===== src/rtl/cpu_types_pkg.sv =====
// Shared types for the cache/memory control path.
// RAM handshake states, arbiter states and grant tags.
package cpu_types_pkg;

  typedef logic [31:0] word_t;

  typedef enum logic [1:0] {
    FREE   = 2'd0,
    BUSY   = 2'd1,
    ACCESS = 2'd2,
    ERROR  = 2'd3
  } ramstate_t;

  typedef enum logic [1:0] {
    IDLE,
    D_ACC,
    I_ACC
  } arb_state_t;

  typedef enum logic {
    GRANT_I,
    GRANT_D
  } grant_t;

endpackage


===== src/rtl/mem_timeout_counter.sv =====
// Per-access cycle counter; expire flags the last allowed
// RAM cycle and the count saturates there.
module mem_timeout_counter #(
  parameter int TIMEOUT = 64
) (
  input  logic CLK,
  input  logic nRST,
  input  logic clear,
  input  logic enable,
  output logic expire
);

  localparam int W = (TIMEOUT > 2) ? $clog2(TIMEOUT) : 1;
  localparam logic [W-1:0] MAXC = W'(TIMEOUT - 1);

  logic [W-1:0] tmoCnt;

  always_ff @(posedge CLK) begin
    if (!nRST) begin
      tmoCnt <= '0;
    end else if (clear) begin
      tmoCnt <= '0;
    end else if (enable && tmoCnt != MAXC) begin
      tmoCnt <= tmoCnt + 1'b1;
    end
  end

  assign expire = (tmoCnt == MAXC);

endmodule


===== src/rtl/mem_arbiter.sv =====
// Shares one RAM port between icache and dcache with
// strict alternation under contention and an access timeout.
module mem_arbiter
  import cpu_types_pkg::*;
#(
  parameter int    TIMEOUT  = 64,
  parameter word_t ERR_WORD = 32'hBAD1BAD1
) (
  input  logic      CLK,
  input  logic      nRST,
  input  logic      iREN,
  input  word_t     iaddr,
  output logic      iwait,
  output word_t     iload,
  input  logic      dREN,
  input  logic      dWEN,
  input  word_t     daddr,
  input  word_t     dstore,
  output logic      dwait,
  output word_t     dload,
  output logic      ramREN,
  output logic      ramWEN,
  output word_t     ramaddr,
  output word_t     ramstore,
  input  word_t     ramload,
  input  ramstate_t ramstate,
  output logic      bus_err
);

  arb_state_t state, nxtState;
  grant_t     lastGrant, nxtGrant;
  logic       setErr;
  logic       expire;
  logic       dreq;
  logic       gD;
  logic       req, rd, wr, done;
  word_t      data;

  assign dreq = dREN | dWEN;
  assign gD   = (state == D_ACC);

  mem_timeout_counter #(
    .TIMEOUT (TIMEOUT)
  ) uTmo (
    .CLK    (CLK),
    .nRST   (nRST),
    .clear  (state == IDLE),
    .enable ((state != IDLE) &&
             (ramstate == FREE || ramstate == BUSY)),
    .expire (expire)
  );

  always_ff @(posedge CLK) begin
    if (!nRST) begin
      state     <= IDLE;
      lastGrant <= GRANT_I;
      bus_err   <= 1'b0;
    end else begin
      state     <= nxtState;
      lastGrant <= nxtGrant;
      if (setErr) bus_err <= 1'b1;
    end
  end

  always_comb begin
    nxtState = state;
    nxtGrant = lastGrant;
    setErr   = 1'b0;
    iwait    = 1'b1;
    dwait    = 1'b1;
    iload    = '0;
    dload    = '0;
    ramREN   = 1'b0;
    ramWEN   = 1'b0;
    ramaddr  = '0;
    ramstore = '0;
    req      = 1'b0;
    rd       = 1'b0;
    wr       = 1'b0;
    done     = 1'b0;
    data     = '0;
    unique case (state)
      IDLE: begin
        if (dreq && (!iREN || lastGrant == GRANT_I))
          nxtState = D_ACC;
        else if (iREN)
          nxtState = I_ACC;
      end
      D_ACC, I_ACC: begin
        req      = gD ? dreq : iREN;
        rd       = gD ? (dREN & ~dWEN) : iREN;
        wr       = gD & dWEN;
        ramaddr  = gD ? daddr : iaddr;
        ramstore = gD ? dstore : '0;
        if (!req) begin
          nxtState = IDLE;
        end else if (ramstate == ACCESS) begin
          ramREN = rd;
          ramWEN = wr;
          done   = 1'b1;
          data   = wr ? '0 : ramload;
        end else if (ramstate == ERROR || expire) begin
          // aborted: enables drop so RAM sees no half access
          done   = 1'b1;
          data   = ERR_WORD;
          setErr = 1'b1;
        end else begin
          ramREN = rd;
          ramWEN = wr;
        end
        if (done) begin
          nxtState = IDLE;
          nxtGrant = gD ? GRANT_D : GRANT_I;
          if (gD) begin
            dwait = 1'b0;
            dload = data;
          end else begin
            iwait = 1'b0;
            iload = data;
          end
        end
      end
      default: nxtState = IDLE;
    endcase
  end

endmodule


===== config.mk =====
export PLATFORM = asap7
export DESIGN_NAME = mem_arbiter
export DESIGN_NICKNAME = d
export VERILOG_FILES = /design/src/rtl/cpu_types_pkg.sv /design/src/rtl/mem_timeout_counter.sv /design/src/rtl/mem_arbiter.sv
export SDC_FILE = /design/constraint.sdc
export NUM_CORES = 1
export LEC_CHECK = 0
export BUFFER_PORTS_ARGS = -buffer_cell BUFx2_ASAP7_75t_R
export CORE_MARGIN = 1.5
export CORE_UTILIZATION = 35
export CORNER = TC
export DETAILED_ROUTE_END_ITERATION = 8
export GPL_ROUTABILITY_DRIVEN = 0
export GPL_TIMING_DRIVEN = 0
export HOLD_SLACK_MARGIN = 8.0
export PLACE_DENSITY = 0.84
export SYNTH_ARGS = -nofsm -noshare
export SYNTH_HDL_FRONTEND = slang
export SYNTH_SLANG_ARGS = --single-unit

===== constraint.sdc =====
# times in ps, capacitances in fF
create_clock -name CLK -period 370 [get_ports CLK]
set_clock_uncertainty 5 [all_clocks]
set_input_delay 74 -clock CLK [delete_from_list [all_inputs] [get_ports CLK]]
set_output_delay 74 -clock CLK [all_outputs]
set_load 2 [all_outputs]

===== asap7_excerpts/config.mk =====
# Some lines of asap7/config.mk
# The design's config.mk overrides what is set with ?=.
export DONT_USE_CELLS          = *x1p*_ASAP7* *xp*_ASAP7*
export DONT_USE_CELLS          += SDF* ICG*
export MIN_ROUTING_LAYER       ?= M2
export MIN_CLK_ROUTING_LAYER   ?= M4
export MAX_ROUTING_LAYER       ?= M7

===== asap7_excerpts/tech.lef =====
# Some lines of asap7/lef/asap7_tech_1x_201209.lef
LAYER M1
  TYPE ROUTING ;
  DIRECTION VERTICAL ;
  PITCH 0.036 ;
  WIDTH 0.018 ;
END M1
LAYER M2
  TYPE ROUTING ;
  DIRECTION HORIZONTAL ;
  WIDTH 0.018 ;
  PITCH 0.045 0.036 ;
END M2
LAYER M3
  TYPE ROUTING ;
  DIRECTION VERTICAL ;
  PITCH 0.036 ;
  WIDTH 0.018 ;
END M3
LAYER M4
  TYPE ROUTING ;
  DIRECTION HORIZONTAL ;
  PITCH 0.048 ;
  WIDTH 0.024 ;
END M4
LAYER M5
  TYPE ROUTING ;
  DIRECTION VERTICAL ;
  PITCH 0.048 ;
  WIDTH 0.024 ;
END M5
LAYER M6
  TYPE ROUTING ;
  DIRECTION HORIZONTAL ;
  PITCH 0.064 ;
  WIDTH 0.032 ;
END M6
LAYER M7
  TYPE ROUTING ;
  DIRECTION VERTICAL ;
  PITCH 0.064 ;
  WIDTH 0.032 ;
  TYPE ROUTING ;
  DIRECTION VERTICAL ;
END M7
# Some lines of asap7/lef/asap7sc7p5t_28_R_1x_220121a.lef
SITE asap7sc7p5t
  CLASS CORE ;
  SIZE 0.054 BY 0.270 ;
END asap7sc7p5t

===== asap7_excerpts/setRC.tcl =====
# Some lines of asap7/setRC.tcl
# Resistance in kohm and capacitance in fF, per um of wire. Final timing uses extracted values instead.
set_layer_rc -layer M2 -resistance 4.62311E-02 -capacitance 1.84542E-01
set_layer_rc -layer M3 -resistance 3.63251E-02 -capacitance 1.53955E-01
set_layer_rc -layer M4 -resistance 2.03083E-02 -capacitance 1.89434E-01
set_layer_rc -layer M5 -resistance 1.93005E-02 -capacitance 1.71593E-01
set_layer_rc -layer M6 -resistance 1.18619E-02 -capacitance 1.76146E-01
set_layer_rc -layer M7 -resistance 1.25311E-02 -capacitance 1.47030E-01
set_wire_rc -signal -resistance 3.23151E-02 -capacitance 1.73323E-01
set_wire_rc -clock -resistance 5.13971E-02 -capacitance 1.44549E-01

===== asap7_excerpts/cells.lib =====
/* An excerpt, not the whole library; the values are those that the flow read. It holds, for a
   selection of cell families, the type with the most instances after synthesis. Some cells of the
   worst setup path after layout are included. Delay tables are given for some arcs of that path.
   Where several tables fit an arc's edges, the slowest sets its delay; tables that set no delay on
   this path are left out. All files have the units and conditions of the first. Everything else is
   left out. */
/* asap7/lib/NLDM/asap7sc7p5t_AO_RVT_TT_nldm_211120.lib.gz */
library (asap7sc7p5t_AO_RVT_TT_nldm_211120) {
  delay_model : table_lookup;
  capacitive_load_unit (1,ff);
  leakage_power_unit : "1pW";
  time_unit : "1ps";
  voltage_unit : "1V";
  nom_temperature : 25;
  nom_voltage : 0.7;
  operating_conditions (PVT_0P7V_25C) {
    process : 1;
    temperature : 25;
    voltage : 0.7;
  }
  cell (AO22x1_ASAP7_75t_R) {
    area : 0.13122;
    leakage_power () {
      value : 109.675;
    }
    pin (Y) {
      direction : output;
      function : "(A1 * A2) + (B1 * B2)";
      max_capacitance : 46.08;
    }
    pin (A1) {
      direction : input;
      capacitance : 0.373286;
    }
    pin (A2) {
      direction : input;
      capacitance : 0.408576;
    }
    pin (B1) {
      direction : input;
      capacitance : 0.396932;
    }
    pin (B2) {
      direction : input;
      capacitance : 0.423442;
    }
  }
}
/* asap7/lib/NLDM/asap7sc7p5t_INVBUF_RVT_TT_nldm_220122.lib.gz */
library (asap7sc7p5t_INVBUF_RVT_TT_nldm_211120) {
  lu_table_template (delay_template_7x7_x1) {
    variable_1 : input_net_transition;
    variable_2 : total_output_net_capacitance;
  }
  cell (BUFx2_ASAP7_75t_R) {
    area : 0.0729;
    leakage_power () {
      value : 136.426;
    }
    pin (Y) {
      direction : output;
      function : "A";
      max_capacitance : 92.16;
      timing () {
        related_pin : "A";
        timing_sense : positive_unate;
        timing_type : combinational;
        cell_rise (delay_template_7x7_x1) {
          index_1 ("5, 10, 20, 40, 80, 160, 320");
          index_2 ("1.44, 2.88, 5.76, 11.52, 23.04, 46.08, 92.16");
          values ( \
            "17.1391, 20.4947, 26.5415, 38.1179, 60.9729, 106.576, 197.685", \
            "18.9382, 22.2233, 28.3809, 39.8884, 62.7182, 108.327, 199.436", \
            "22.2077, 25.515, 31.5351, 43.0399, 65.9169, 111.526, 202.637", \
            "27.6291, 31.04, 37.1229, 48.6769, 71.4952, 117.088, 208.215", \
            "34.9755, 38.488, 44.615, 56.2311, 79.1033, 124.755, 215.846", \
            "44.65, 48.4698, 54.6971, 66.3408, 89.2373, 135.164, 226.117", \
            "56.8816, 61.3067, 67.9985, 79.7046, 102.412, 148.057, 239.265" \
          );
        }
      }
    }
    pin (A) {
      direction : input;
      capacitance : 0.534279;
    }
  }
  cell (INVx1_ASAP7_75t_R) {
    area : 0.04374;
    leakage_power () {
      value : 51.1588;
    }
    pin (Y) {
      direction : output;
      function : "!A";
      max_capacitance : 46.08;
    }
    pin (A) {
      direction : input;
      capacitance : 0.619928;
    }
  }
  cell (INVx3_ASAP7_75t_R) {
    area : 0.0729;
    pin (Y) {
      direction : output;
      function : "!A";
      max_capacitance : 92.16;
      timing () {
        related_pin : "A";
        timing_sense : negative_unate;
        timing_type : combinational;
        cell_rise (delay_template_7x7_x1) {
          index_1 ("5, 10, 20, 40, 80, 160, 320");
          index_2 ("1.44, 2.88, 5.76, 11.52, 23.04, 46.08, 92.16");
          values ( \
            "5.67439, 7.67368, 11.4875, 19.1466, 34.3457, 64.7798, 125.608", \
            "7.34111, 9.49277, 13.3293, 20.9663, 36.239, 66.6244, 127.381", \
            "9.74644, 12.6132, 17.0909, 24.6852, 39.9343, 70.3694, 131.102", \
            "12.9711, 17.0825, 23.2044, 32.3012, 47.6313, 77.7937, 138.528", \
            "17.4145, 23.0968, 31.5099, 44.1466, 62.6598, 93.1157, 153.597", \
            "23.4806, 31.1677, 43.0006, 60.4669, 86.3194, 123.729, 184.515", \
            "31.9777, 42.3692, 58.5089, 82.7628, 118.345, 170.344, 244.917" \
          );
        }
      }
    }
    pin (A) {
      direction : input;
      capacitance : 1.76686;
    }
  }
}
/* asap7/lib/NLDM/asap7sc7p5t_OA_RVT_TT_nldm_211120.lib.gz */
library (asap7sc7p5t_OA_RVT_TT_nldm_211120) {
  lu_table_template (delay_template_7x7_x1) {
    variable_1 : input_net_transition;
    variable_2 : total_output_net_capacitance;
  }
  cell (OA21x2_ASAP7_75t_R) {
    area : 0.10206;
    pin (Y) {
      direction : output;
      function : "(A1 * B) + (A2 * B)";
      max_capacitance : 92.16;
      timing () {
        related_pin : "B";
        timing_sense : positive_unate;
        timing_type : combinational;
        when : "(A1 * !A2)";
        cell_rise (delay_template_7x7_x1) {
          index_1 ("5, 10, 20, 40, 80, 160, 320");
          index_2 ("1.44, 2.88, 5.76, 11.52, 23.04, 46.08, 92.16");
          values ( \
            "21.7928, 25.4705, 31.8497, 43.6419, 66.6094, 112.272, 203.448", \
            "22.9436, 26.6196, 33.0126, 44.8115, 67.7867, 113.45, 204.626", \
            "25.2324, 28.9025, 35.2839, 47.0827, 70.0692, 115.737, 206.917", \
            "29.2952, 33.0099, 39.4472, 51.2875, 74.2873, 119.955, 211.137", \
            "35.3927, 39.2085, 45.718, 57.6294, 80.7269, 126.425, 217.599", \
            "43.9124, 47.909, 54.5765, 66.5786, 89.7647, 135.739, 226.766", \
            "55.1543, 59.5648, 66.5564, 78.8002, 101.9, 147.681, 239.123" \
          );
        }
      }
    }
    pin (A1) {
      direction : input;
      capacitance : 0.554684;
    }
    pin (A2) {
      direction : input;
      capacitance : 0.584891;
    }
    pin (B) {
      direction : input;
      capacitance : 0.572654;
    }
  }
}
/* asap7/lib/NLDM/asap7sc7p5t_SEQ_RVT_TT_nldm_220123.lib */
library (asap7sc7p5t_SEQ_RVT_TT_nldm_220123) {
  cell (DFFHQNx1_ASAP7_75t_R) {
    area : 0.2916;
    leakage_power () {
      value : 229.737;
    }
    pin (QN) {
      direction : output;
      function : "IQN";
      max_capacitance : 46.08;
    }
    pin (CLK) {
      direction : input;
      capacitance : 0.474736;
    }
    pin (D) {
      direction : input;
      capacitance : 0.558822;
    }
    ff (IQN,IQNN) {
      clocked_on : "CLK";
      next_state : "!D";
    }
  }
}
/* asap7/lib/NLDM/asap7sc7p5t_SIMPLE_RVT_TT_nldm_211120.lib.gz */
library (asap7sc7p5t_SIMPLE_RVT_TT_nldm_211120) {
  cell (AND3x1_ASAP7_75t_R) {
    area : 0.08748;
    leakage_power () {
      value : 100.76;
    }
    pin (Y) {
      direction : output;
      function : "(A * B * C)";
      max_capacitance : 46.08;
    }
    pin (A) {
      direction : input;
      capacitance : 0.589755;
    }
    pin (B) {
      direction : input;
      capacitance : 0.553015;
    }
    pin (C) {
      direction : input;
      capacitance : 0.55229;
    }
  }
}

After elaboration in Yosys (flattened, before gate mapping)

Cells that the tools add are included.

$add $sub $neg: 1
Equal/unequal tests: 9
Mux-type cells: 42
Bitwise logic cells: 6
Reduce and logical (&&, ||, !) cells: 14

Operator list:

| kind                  | number |
|---|---|
| $mux W32              | 14 |
| $mux W1               | 23 |
| $mux W2               | 4 |
| $add A6 B1 Y6 const B | 1 |
| $eq A2 B2 Y1 const B  | 3 |
| $eq A6 B6 Y1 const B  | 1 |
| $ne A3 B3 Y1 const B  | 2 |
| $ne A6 B6 Y1 const B  | 1 |
| $eq A2 B1 Y1 const B  | 2 |
| $logic_not A2 Y1      | 2 |
| $pmux W2 S2           | 1 |
| $reduce_and A2 Y1     | 2 |
| $reduce_or A2 Y1      | 2 |
| $logic_and A1 B1 Y1   | 3 |
| $logic_or A1 B1 Y1    | 3 |
| $not A1 Y1            | 3 |
| $and A1 B1 Y1         | 2 |
| $reduce_bool A2 Y1    | 1 |
| $logic_not A1 Y1      | 1 |
| $or A1 B1 Y1          | 1 |

Register bits: 10
Input bits: 135
Output and inout port bits: 133
Word-level logic and storage cells: 76

Depth between registers and ports, before layout

Depth after elaboration: 8
Mapped depth: 6

By module

Synthesis repeated with hierarchy kept, for this count alone.

Cell total of the unflattened synthesis: 249
Area, all modules: 26.215 µm²

By module, submodules not included:

| module              | instances | cells each | area an instance (µm²) | seq. area each (µm²) |
|---|---|---|---|---|
| mem_arbiter         | 1         | 214        | 21.695                 | 1.166 |
| mem_timeout_counter | 1         | 35         | 4.520                  | 1.750 |

Worst setup path after synthesis

OpenSTA, ideal clock, no wires.

Path kind: register -> output
From: register uTmo.tmoCnt[0]
To: output iload[10]
Arrival: 224.6 ps
Required time: 291.0 ps
Slack: 66.4 ps
Stages on the path, launching flop included: 6
Path buffers: 1
Cells stage by stage: DFFHQNx1 > OR4x1 > NOR2x1 > OA21x2 > BUFx6f > AND3x2

Word-level cells in the longest chain between the ends: 8

Ends and longest elaborated chain:

| item                   | RTL line                  | source |
|---|---|---|
| start, declared        | mem_timeout_counter.sv:16 | `logic [W-1:0] tmoCnt;` |
| start signal, assigned | mem_timeout_counter.sv:24 | `tmoCnt <= tmoCnt + 1'b1;` |
| $eq A6 B6 Y1           | mem_timeout_counter.sv:28 | `assign expire = (tmoCnt == MAXC);` |
| $logic_or A1 B1 Y1     | mem_arbiter.sv:102        | `end else if (ramstate == ERROR \|\| expire) begin` |
| $mux W1                | mem_arbiter.sv:102        |  |
| $mux W1                | mem_arbiter.sv:97         | `end else if (ramstate == ACCESS) begin` |
| $mux W1                | mem_arbiter.sv:95         | `if (!req) begin` |
| $mux W1                | mem_arbiter.sv:82         | `unique case (state)` |
| $mux W32               | mem_arbiter.sv:111        | `if (done) begin` |
| $mux W32               | mem_arbiter.sv:82         |  |
| end, declared          | mem_arbiter.sv:14         | `output word_t iload,` |

No other way between the ends. The select of a mux whose other input is x is not followed.

Worst setup path in the final report

From: register state[0]
To: output dload[4]

Word-level cells in the longest chain between the ends: 8

Ends and longest elaborated chain:

| item                   | RTL line                             | source |
|---|---|---|
| start, declared        | mem_arbiter.sv:30                    | `arb_state_t state, nxtState;` |
| start signal, assigned | mem_arbiter.sv:59                    | `state <= nxtState;` |
| $eq A2 B1 Y1           | mem_arbiter.sv:40, mem_arbiter.sv:82 |  |
| $and A1 B1 Y1          | mem_arbiter.sv:92                    | `wr = gD & dWEN;` |
| $mux W32               | mem_arbiter.sv:101                   | `data = wr ? '0 : ramload;` |
| $mux W32               | mem_arbiter.sv:97                    |  |
| $mux W32               | mem_arbiter.sv:95                    |  |
| $mux W32               | mem_arbiter.sv:114                   | `if (gD) begin` |
| $mux W32               | mem_arbiter.sv:111                   |  |
| $mux W32 *             | mem_arbiter.sv:82                    |  |
| end, declared          | mem_arbiter.sv:20                    | `output word_t dload,` |

Mark *: on every way between the ends. The rest lies on a longest branch, timed or not. The select of a mux whose other input is x is not followed.

The excerpt's cells in the synthesized netlist

Cells by type:

| cell type        | number | total area (µm²) |
|---|---|---|
| AND3x1           | 56     | 4.899 |
| AO22x1           | 33     | 4.330 |
| BUFx2            | 18     | 1.312 |
| INVx1            | 14     | 0.612 |
| DFFHQNx1         | 10     | 2.916 |
| OA21x2           | 8      | 0.816 |
| INVx3            | 1      | 0.073 |
| other types (22) | 114    | 11.081 |
| total            | 254    | 26.040 |

Worst setup path after layout, arc by arc

Loads are pin plus wire capacitance. Wire resistance can move a delay away from a plain table lookup.

Path kind: register -> output
Clock arrival at the launching flip-flop: 39.5 ps

Arc by arc:

| cell type | arc     | edges      | wire delay to the input (ps) | slew at the input (ps) | fanout | load (fF) | arc delay (ps) | output arrival (ps) |
|---|---|---|---|---|---|---|---|---|
| DFFHQNx1  | CLK->QN | rise->fall | 0.0                          | 19.7                   | 1      | 0.78      | 50.8           | 90.3 |
| BUFx3     | A->Y    | fall->fall | 0.1                          | 18.9                   | 9      | 7.79      | 29.4           | 119.8 |
| INVx3     | A->Y    | fall->rise | 1.2                          | 23.4                   | 9      | 6.44      | 18.8           | 139.8 |
| AND3x2    | B->Y    | rise->rise | 0.4                          | 24.6                   | 4      | 3.06      | 36.9           | 177.1 |
| OA21x2    | B->Y    | rise->rise | 0.3                          | 22.2                   | 4      | 3.65      | 30.9           | 208.3 |
| BUFx3     | A->Y    | rise->rise | 0.2                          | 22.4                   | 10     | 6.20      | 27.7           | 236.2 |
| AND2x2    | A->Y    | rise->rise | 1.4                          | 23.6                   | 1      | 0.58      | 21.7           | 259.3 |
| BUFx2     | A->Y    | rise->rise | 0.0                          | 8.3                    | 1      | 2.51      | 20.6           | 280.0 |

Arrival: 280.3 ps
Required time: 291.0 ps
Slack: 10.7 ps

==> impl_summary.log <==
INFO  metric result_of_the_run = finished clean
INFO  metric drv_slew = 0
INFO  metric cap_violations = 0
INFO  metric netlist-cell-type-count = 29
INFO  metric crit_path_start_kind = flip-flop
INFO  metric report.final.hold_viol_count = 0
INFO  metric holdCritPathClass = flip-flop to flip-flop
INFO  metric p_leak = 52.1 nW
INFO  metric groute.usage.overall = 10.8%
INFO  metric layout_worst_path_cycle_share = 97.1%
INFO  metric flow.area_growth_from_synthesis = 84.7%
INFO  metric max-slew-margin-rel = 80.6%
INFO  metric dieArea = 135 µm²
INFO  metric buffer_ports.inserted = 265
INFO  metric cp.buffers_inverters = 4
INFO  metric routed-via-count = 3695
INFO  metric worst-setup-path-type = flip-flop to output port
INFO  metric die_w = 11.6 µm
INFO  metric drc = 0
INFO  metric wl_per_cell = 2.21 µm
INFO  metric synth_most_common_cell = AND3x1_ASAP7_75t_R
INFO  metric n_antenna_cell = 0
INFO  metric place_hpwl = 1180 µm
INFO  metric cp_data_required_time = 291 ps
INFO  metric insertion_delay = 40 ps
INFO  metric total_number_of_cells_along_the_worst_setup_path = 7
INFO  metric swShare = 38.3%
INFO  metric setup_slack = 10.7 ps
INFO  metric cts.hold.buffers_added = 0
INFO  metric first_pass_iters = 4
INFO  metric ff2ff_path_depth = 6
INFO  metric initial_utilization = 36.2%
INFO  metric netlist_top_cells_area = AND3x1_ASAP7_75t_R, AND2x2_ASAP7_75t_R, AO22x1_ASAP7_75t_R, DFFHQNx1_ASAP7_75t_R, AO21x1_ASAP7_75t_R
INFO  metric clkPwrFrac = 11.6%
INFO  metric critical_path.top_delay_family = buffers and inverters
INFO  metric p_int = 0.102 mW
INFO  metric ys_async_sr_fraction = 0%
INFO  metric power.combinational.fraction = 67.9%
INFO  metric p_switching = 0.0633 mW
INFO  metric fin_nets = 666
INFO  metric ir_worst_vdd = 0.00102 V
INFO  metric power_density_of_the_placed_cells = 3440 mW/mm²
INFO  metric htree_num_levels = 1
INFO  metric cts_root_buffer = BUFx2_ASAP7_75t_R
INFO  metric drive_above_1_share = 71.1%
INFO  metric number_of_top_level_pins = 268
INFO  metric cts.sinks = 10
INFO  metric number_of_global_route_vias_before_repair = 3551
INFO  metric crit_chain = BUFx3, INVx3, AND3x2, OA21x2, BUFx3, AND2x2, BUFx2
INFO  metric period_needed = 359 ps
INFO  metric core_area = 71.9 µm²
INFO  metric synth_top_cells_by_count = AND3x1_ASAP7_75t_R, AND2x2_ASAP7_75t_R, AO22x1_ASAP7_75t_R, AO21x1_ASAP7_75t_R, BUFx2_ASAP7_75t_R
INFO  metric syn-cell-area = 26.0 µm²
INFO  metric synth.yosys.warnings = 1
INFO  metric drt_iter0_drc = 88
INFO  metric worst_path_max_delay_cell = DFFHQNx1_ASAP7_75t_R
INFO  metric route.detailed.vias_per_inst = 6.25
INFO  metric timing_worst_slew_pin_value = 62.2 ps
INFO  metric syn-mean-instance-area = 0.103 µm²
INFO  metric critPathMostFrequentCell = BUFx3_ASAP7_75t_R
INFO  metric critPathArrivalTime = 280 ps
INFO  metric min_path_cells = 1
INFO  metric final.setup.tns = 0 ps
INFO  metric cp_slowest_stage_delay = 51 ps
INFO  metric synth_top_area_cell = AND3x1_ASAP7_75t_R
INFO  metric worst_setup_path_end_kind = output port
INFO  metric synthCells = 254
INFO  metric synth_sequential_area_ratio = 11.2%
INFO  metric synth.ff_latch_count = 10
INFO  metric num_rows = 31
INFO  metric grt_start_max_net_pins = 11
INFO  metric fraction_of_post_synthesis_cell_area_in_the_top_cell_type_by_area = 18.8%
INFO  metric setup_repair_after_global_routing_missed_its_margin = false
INFO  metric seq_power_share = 20.5%
INFO  metric chipHeight = 11.6 µm
INFO  metric critical_path.max_fanout = 10
INFO  metric globalRoute.totalOverflow = 0
INFO  metric number_of_buffers_added_by_the_clock_tree_synthesis_step = 3
INFO  metric max_freq = 2.78 GHz
INFO  metric finalWirelength = 1310 µm
INFO  metric ys_dominant_reg_cell = DFFHQNx1_ASAP7_75t_R
INFO  metric worst_setup_hold_path_clk_slew = 20 ps
INFO  metric ctsLongestPathBuffers = 2
INFO  metric tritoncts = done
INFO  metric dpl_worst_slack = 27.8 ps
INFO  metric antenna_left = 0
INFO  metric grt_pass1_wl = 1880 µm
INFO  metric synthesis.nets = 389
INFO  metric finalSetupViolCount = 0
==> state kept, by name (all words and copies together) (netlist names) <==
signal	cells
uTmo.tmoCnt	6
state	2
bus_err	1
lastGrant	1
==> worst paths after layout <==
kind | to | start | slack, ps
min | uTmo.tmoCnt[5] | uTmo.tmoCnt[5] | 48
max reg2reg | uTmo.tmoCnt[4] | uTmo.tmoCnt[1] | 111
max | dload[4] | state[0] | 11
min reg2reg | uTmo.tmoCnt[5] | uTmo.tmoCnt[5] | 48
==> kinds of logic (layout without fill, tap and decap cells) <==
logic type,Yosys count,after routing,synth area share [%]
and+or+nand+nor,128,128,44.5
AOI/OAI and AO/OA,72,72,32.0
buffers and inverters,42,317,11.0
DFF,10,10,11.2
xor gates and xnor gates,2,2,1.29
==> timing repair <==
action | CTS | global route
pin swaps | 1 | 0
setup buffers | 5 | 3
endpoints found under the setup margin | 38 | 40
hold endpoints to repair | 0 | 0
resized for setup | 1 | 2
==> layout make-up <==
type	count	area (µm²)
Tap cell	62	1.81
Timing Repair Buffer	273	20.1
Inverter	16	0.758
Clock buffer	3	0.219
Multi-Input combinational cell	202	20.3
Buffer	25	2.06
Sequential cell	10	2.92
Fill cell	432	23.8
==> per-layer routing <==
metal	global-route usage (%)	routed length, µm
M6	0	0
M5	7.76	197
M4	7.49	226
M2	18.6	372
M7	0	0
M3	20.0	512
==> power groups by stage <==
stage	Sequential (mW)	Clock, mW	Combinational [mW]
after floorplan	0.0351	0	0.0591
after global placement	0.0352	0	0.110
after detailed placement	0.0352	0	0.112
after CTS	0.0339	0.0197	0.113
after global routing	0.0339	0.0204	0.118
final	0.0339	0.0192	0.112
==> through the flow <==
| step | util [%] | hold WS (ps) | area (µm²) | power [mW] | cells |
|---|---|---|---|---|---|
| 2_1_floorplan | - | 46.1 | 26.0 | 0.0942 | 254 |
| 3_3_place_gp | 65.6 | 47.6 | 47.2 | 0.146 | 581 |
| 3_5_place_dp | 65.6 | 48.4 | 47.2 | 0.147 | 581 |
| 4_1_cts | 66.6 | 48.3 | 47.9 | 0.167 | 589 |
| 5_1_grt | 66.9 | 49.8 | 48.1 | 0.172 | 591 |
| 6_report | 66.9 | 48.3 | 48.1 | 0.166 | 591 |
==> placed cells by master, fill, tap and decap left out <==
| master | Yosys | layout |
|---|---|---|
| NOR2x1_ASAP7_75t_R | 2 | 2 |
| NAND3x2_ASAP7_75t_R | 1 | 1 |
| BUFx3_ASAP7_75t_R | 6 | 13 |
| INVx2_ASAP7_75t_R | 1 | 2 |
| XNOR2x1_ASAP7_75t_R | 1 | 1 |
| AND3x1_ASAP7_75t_R | 56 | 55 |
| AO22x1_ASAP7_75t_R | 33 | 33 |
| OA211x2_ASAP7_75t_R | 2 | 2 |
| OA221x2_ASAP7_75t_R | 1 | 1 |
| AO22x2_ASAP7_75t_R | 1 | 1 |
| DFFHQNx1_ASAP7_75t_R | 10 | 10 |
| OA21x2_ASAP7_75t_R | 8 | 8 |
| XNOR2x2_ASAP7_75t_R | 1 | 1 |
| OR4x1_ASAP7_75t_R | 1 | 1 |
| AO21x1_ASAP7_75t_R | 22 | 22 |
| OR2x2_ASAP7_75t_R | 3 | 3 |
| AOI211x1_ASAP7_75t_R | 1 | 1 |
| BUFx2_ASAP7_75t_R | 18 | 285 |
| BUFx6f_ASAP7_75t_R | 2 | 3 |
| AND3x2_ASAP7_75t_R | 3 | 4 |
| INVx1_ASAP7_75t_R | 14 | 13 |
| NAND2x1_ASAP7_75t_R | 5 | 5 |
| NOR3x1_ASAP7_75t_R | 1 | 1 |
| OR3x1_ASAP7_75t_R | 1 | 1 |
| OAI21x1_ASAP7_75t_R | 2 | 2 |
| INVx3_ASAP7_75t_R | 1 | 1 |
| AND2x2_ASAP7_75t_R | 51 | 51 |
| AOI21x1_ASAP7_75t_R | 2 | 2 |
| AND4x1_ASAP7_75t_R | 4 | 4 |
No activity file was read; power rests on OpenSTA's default activity.
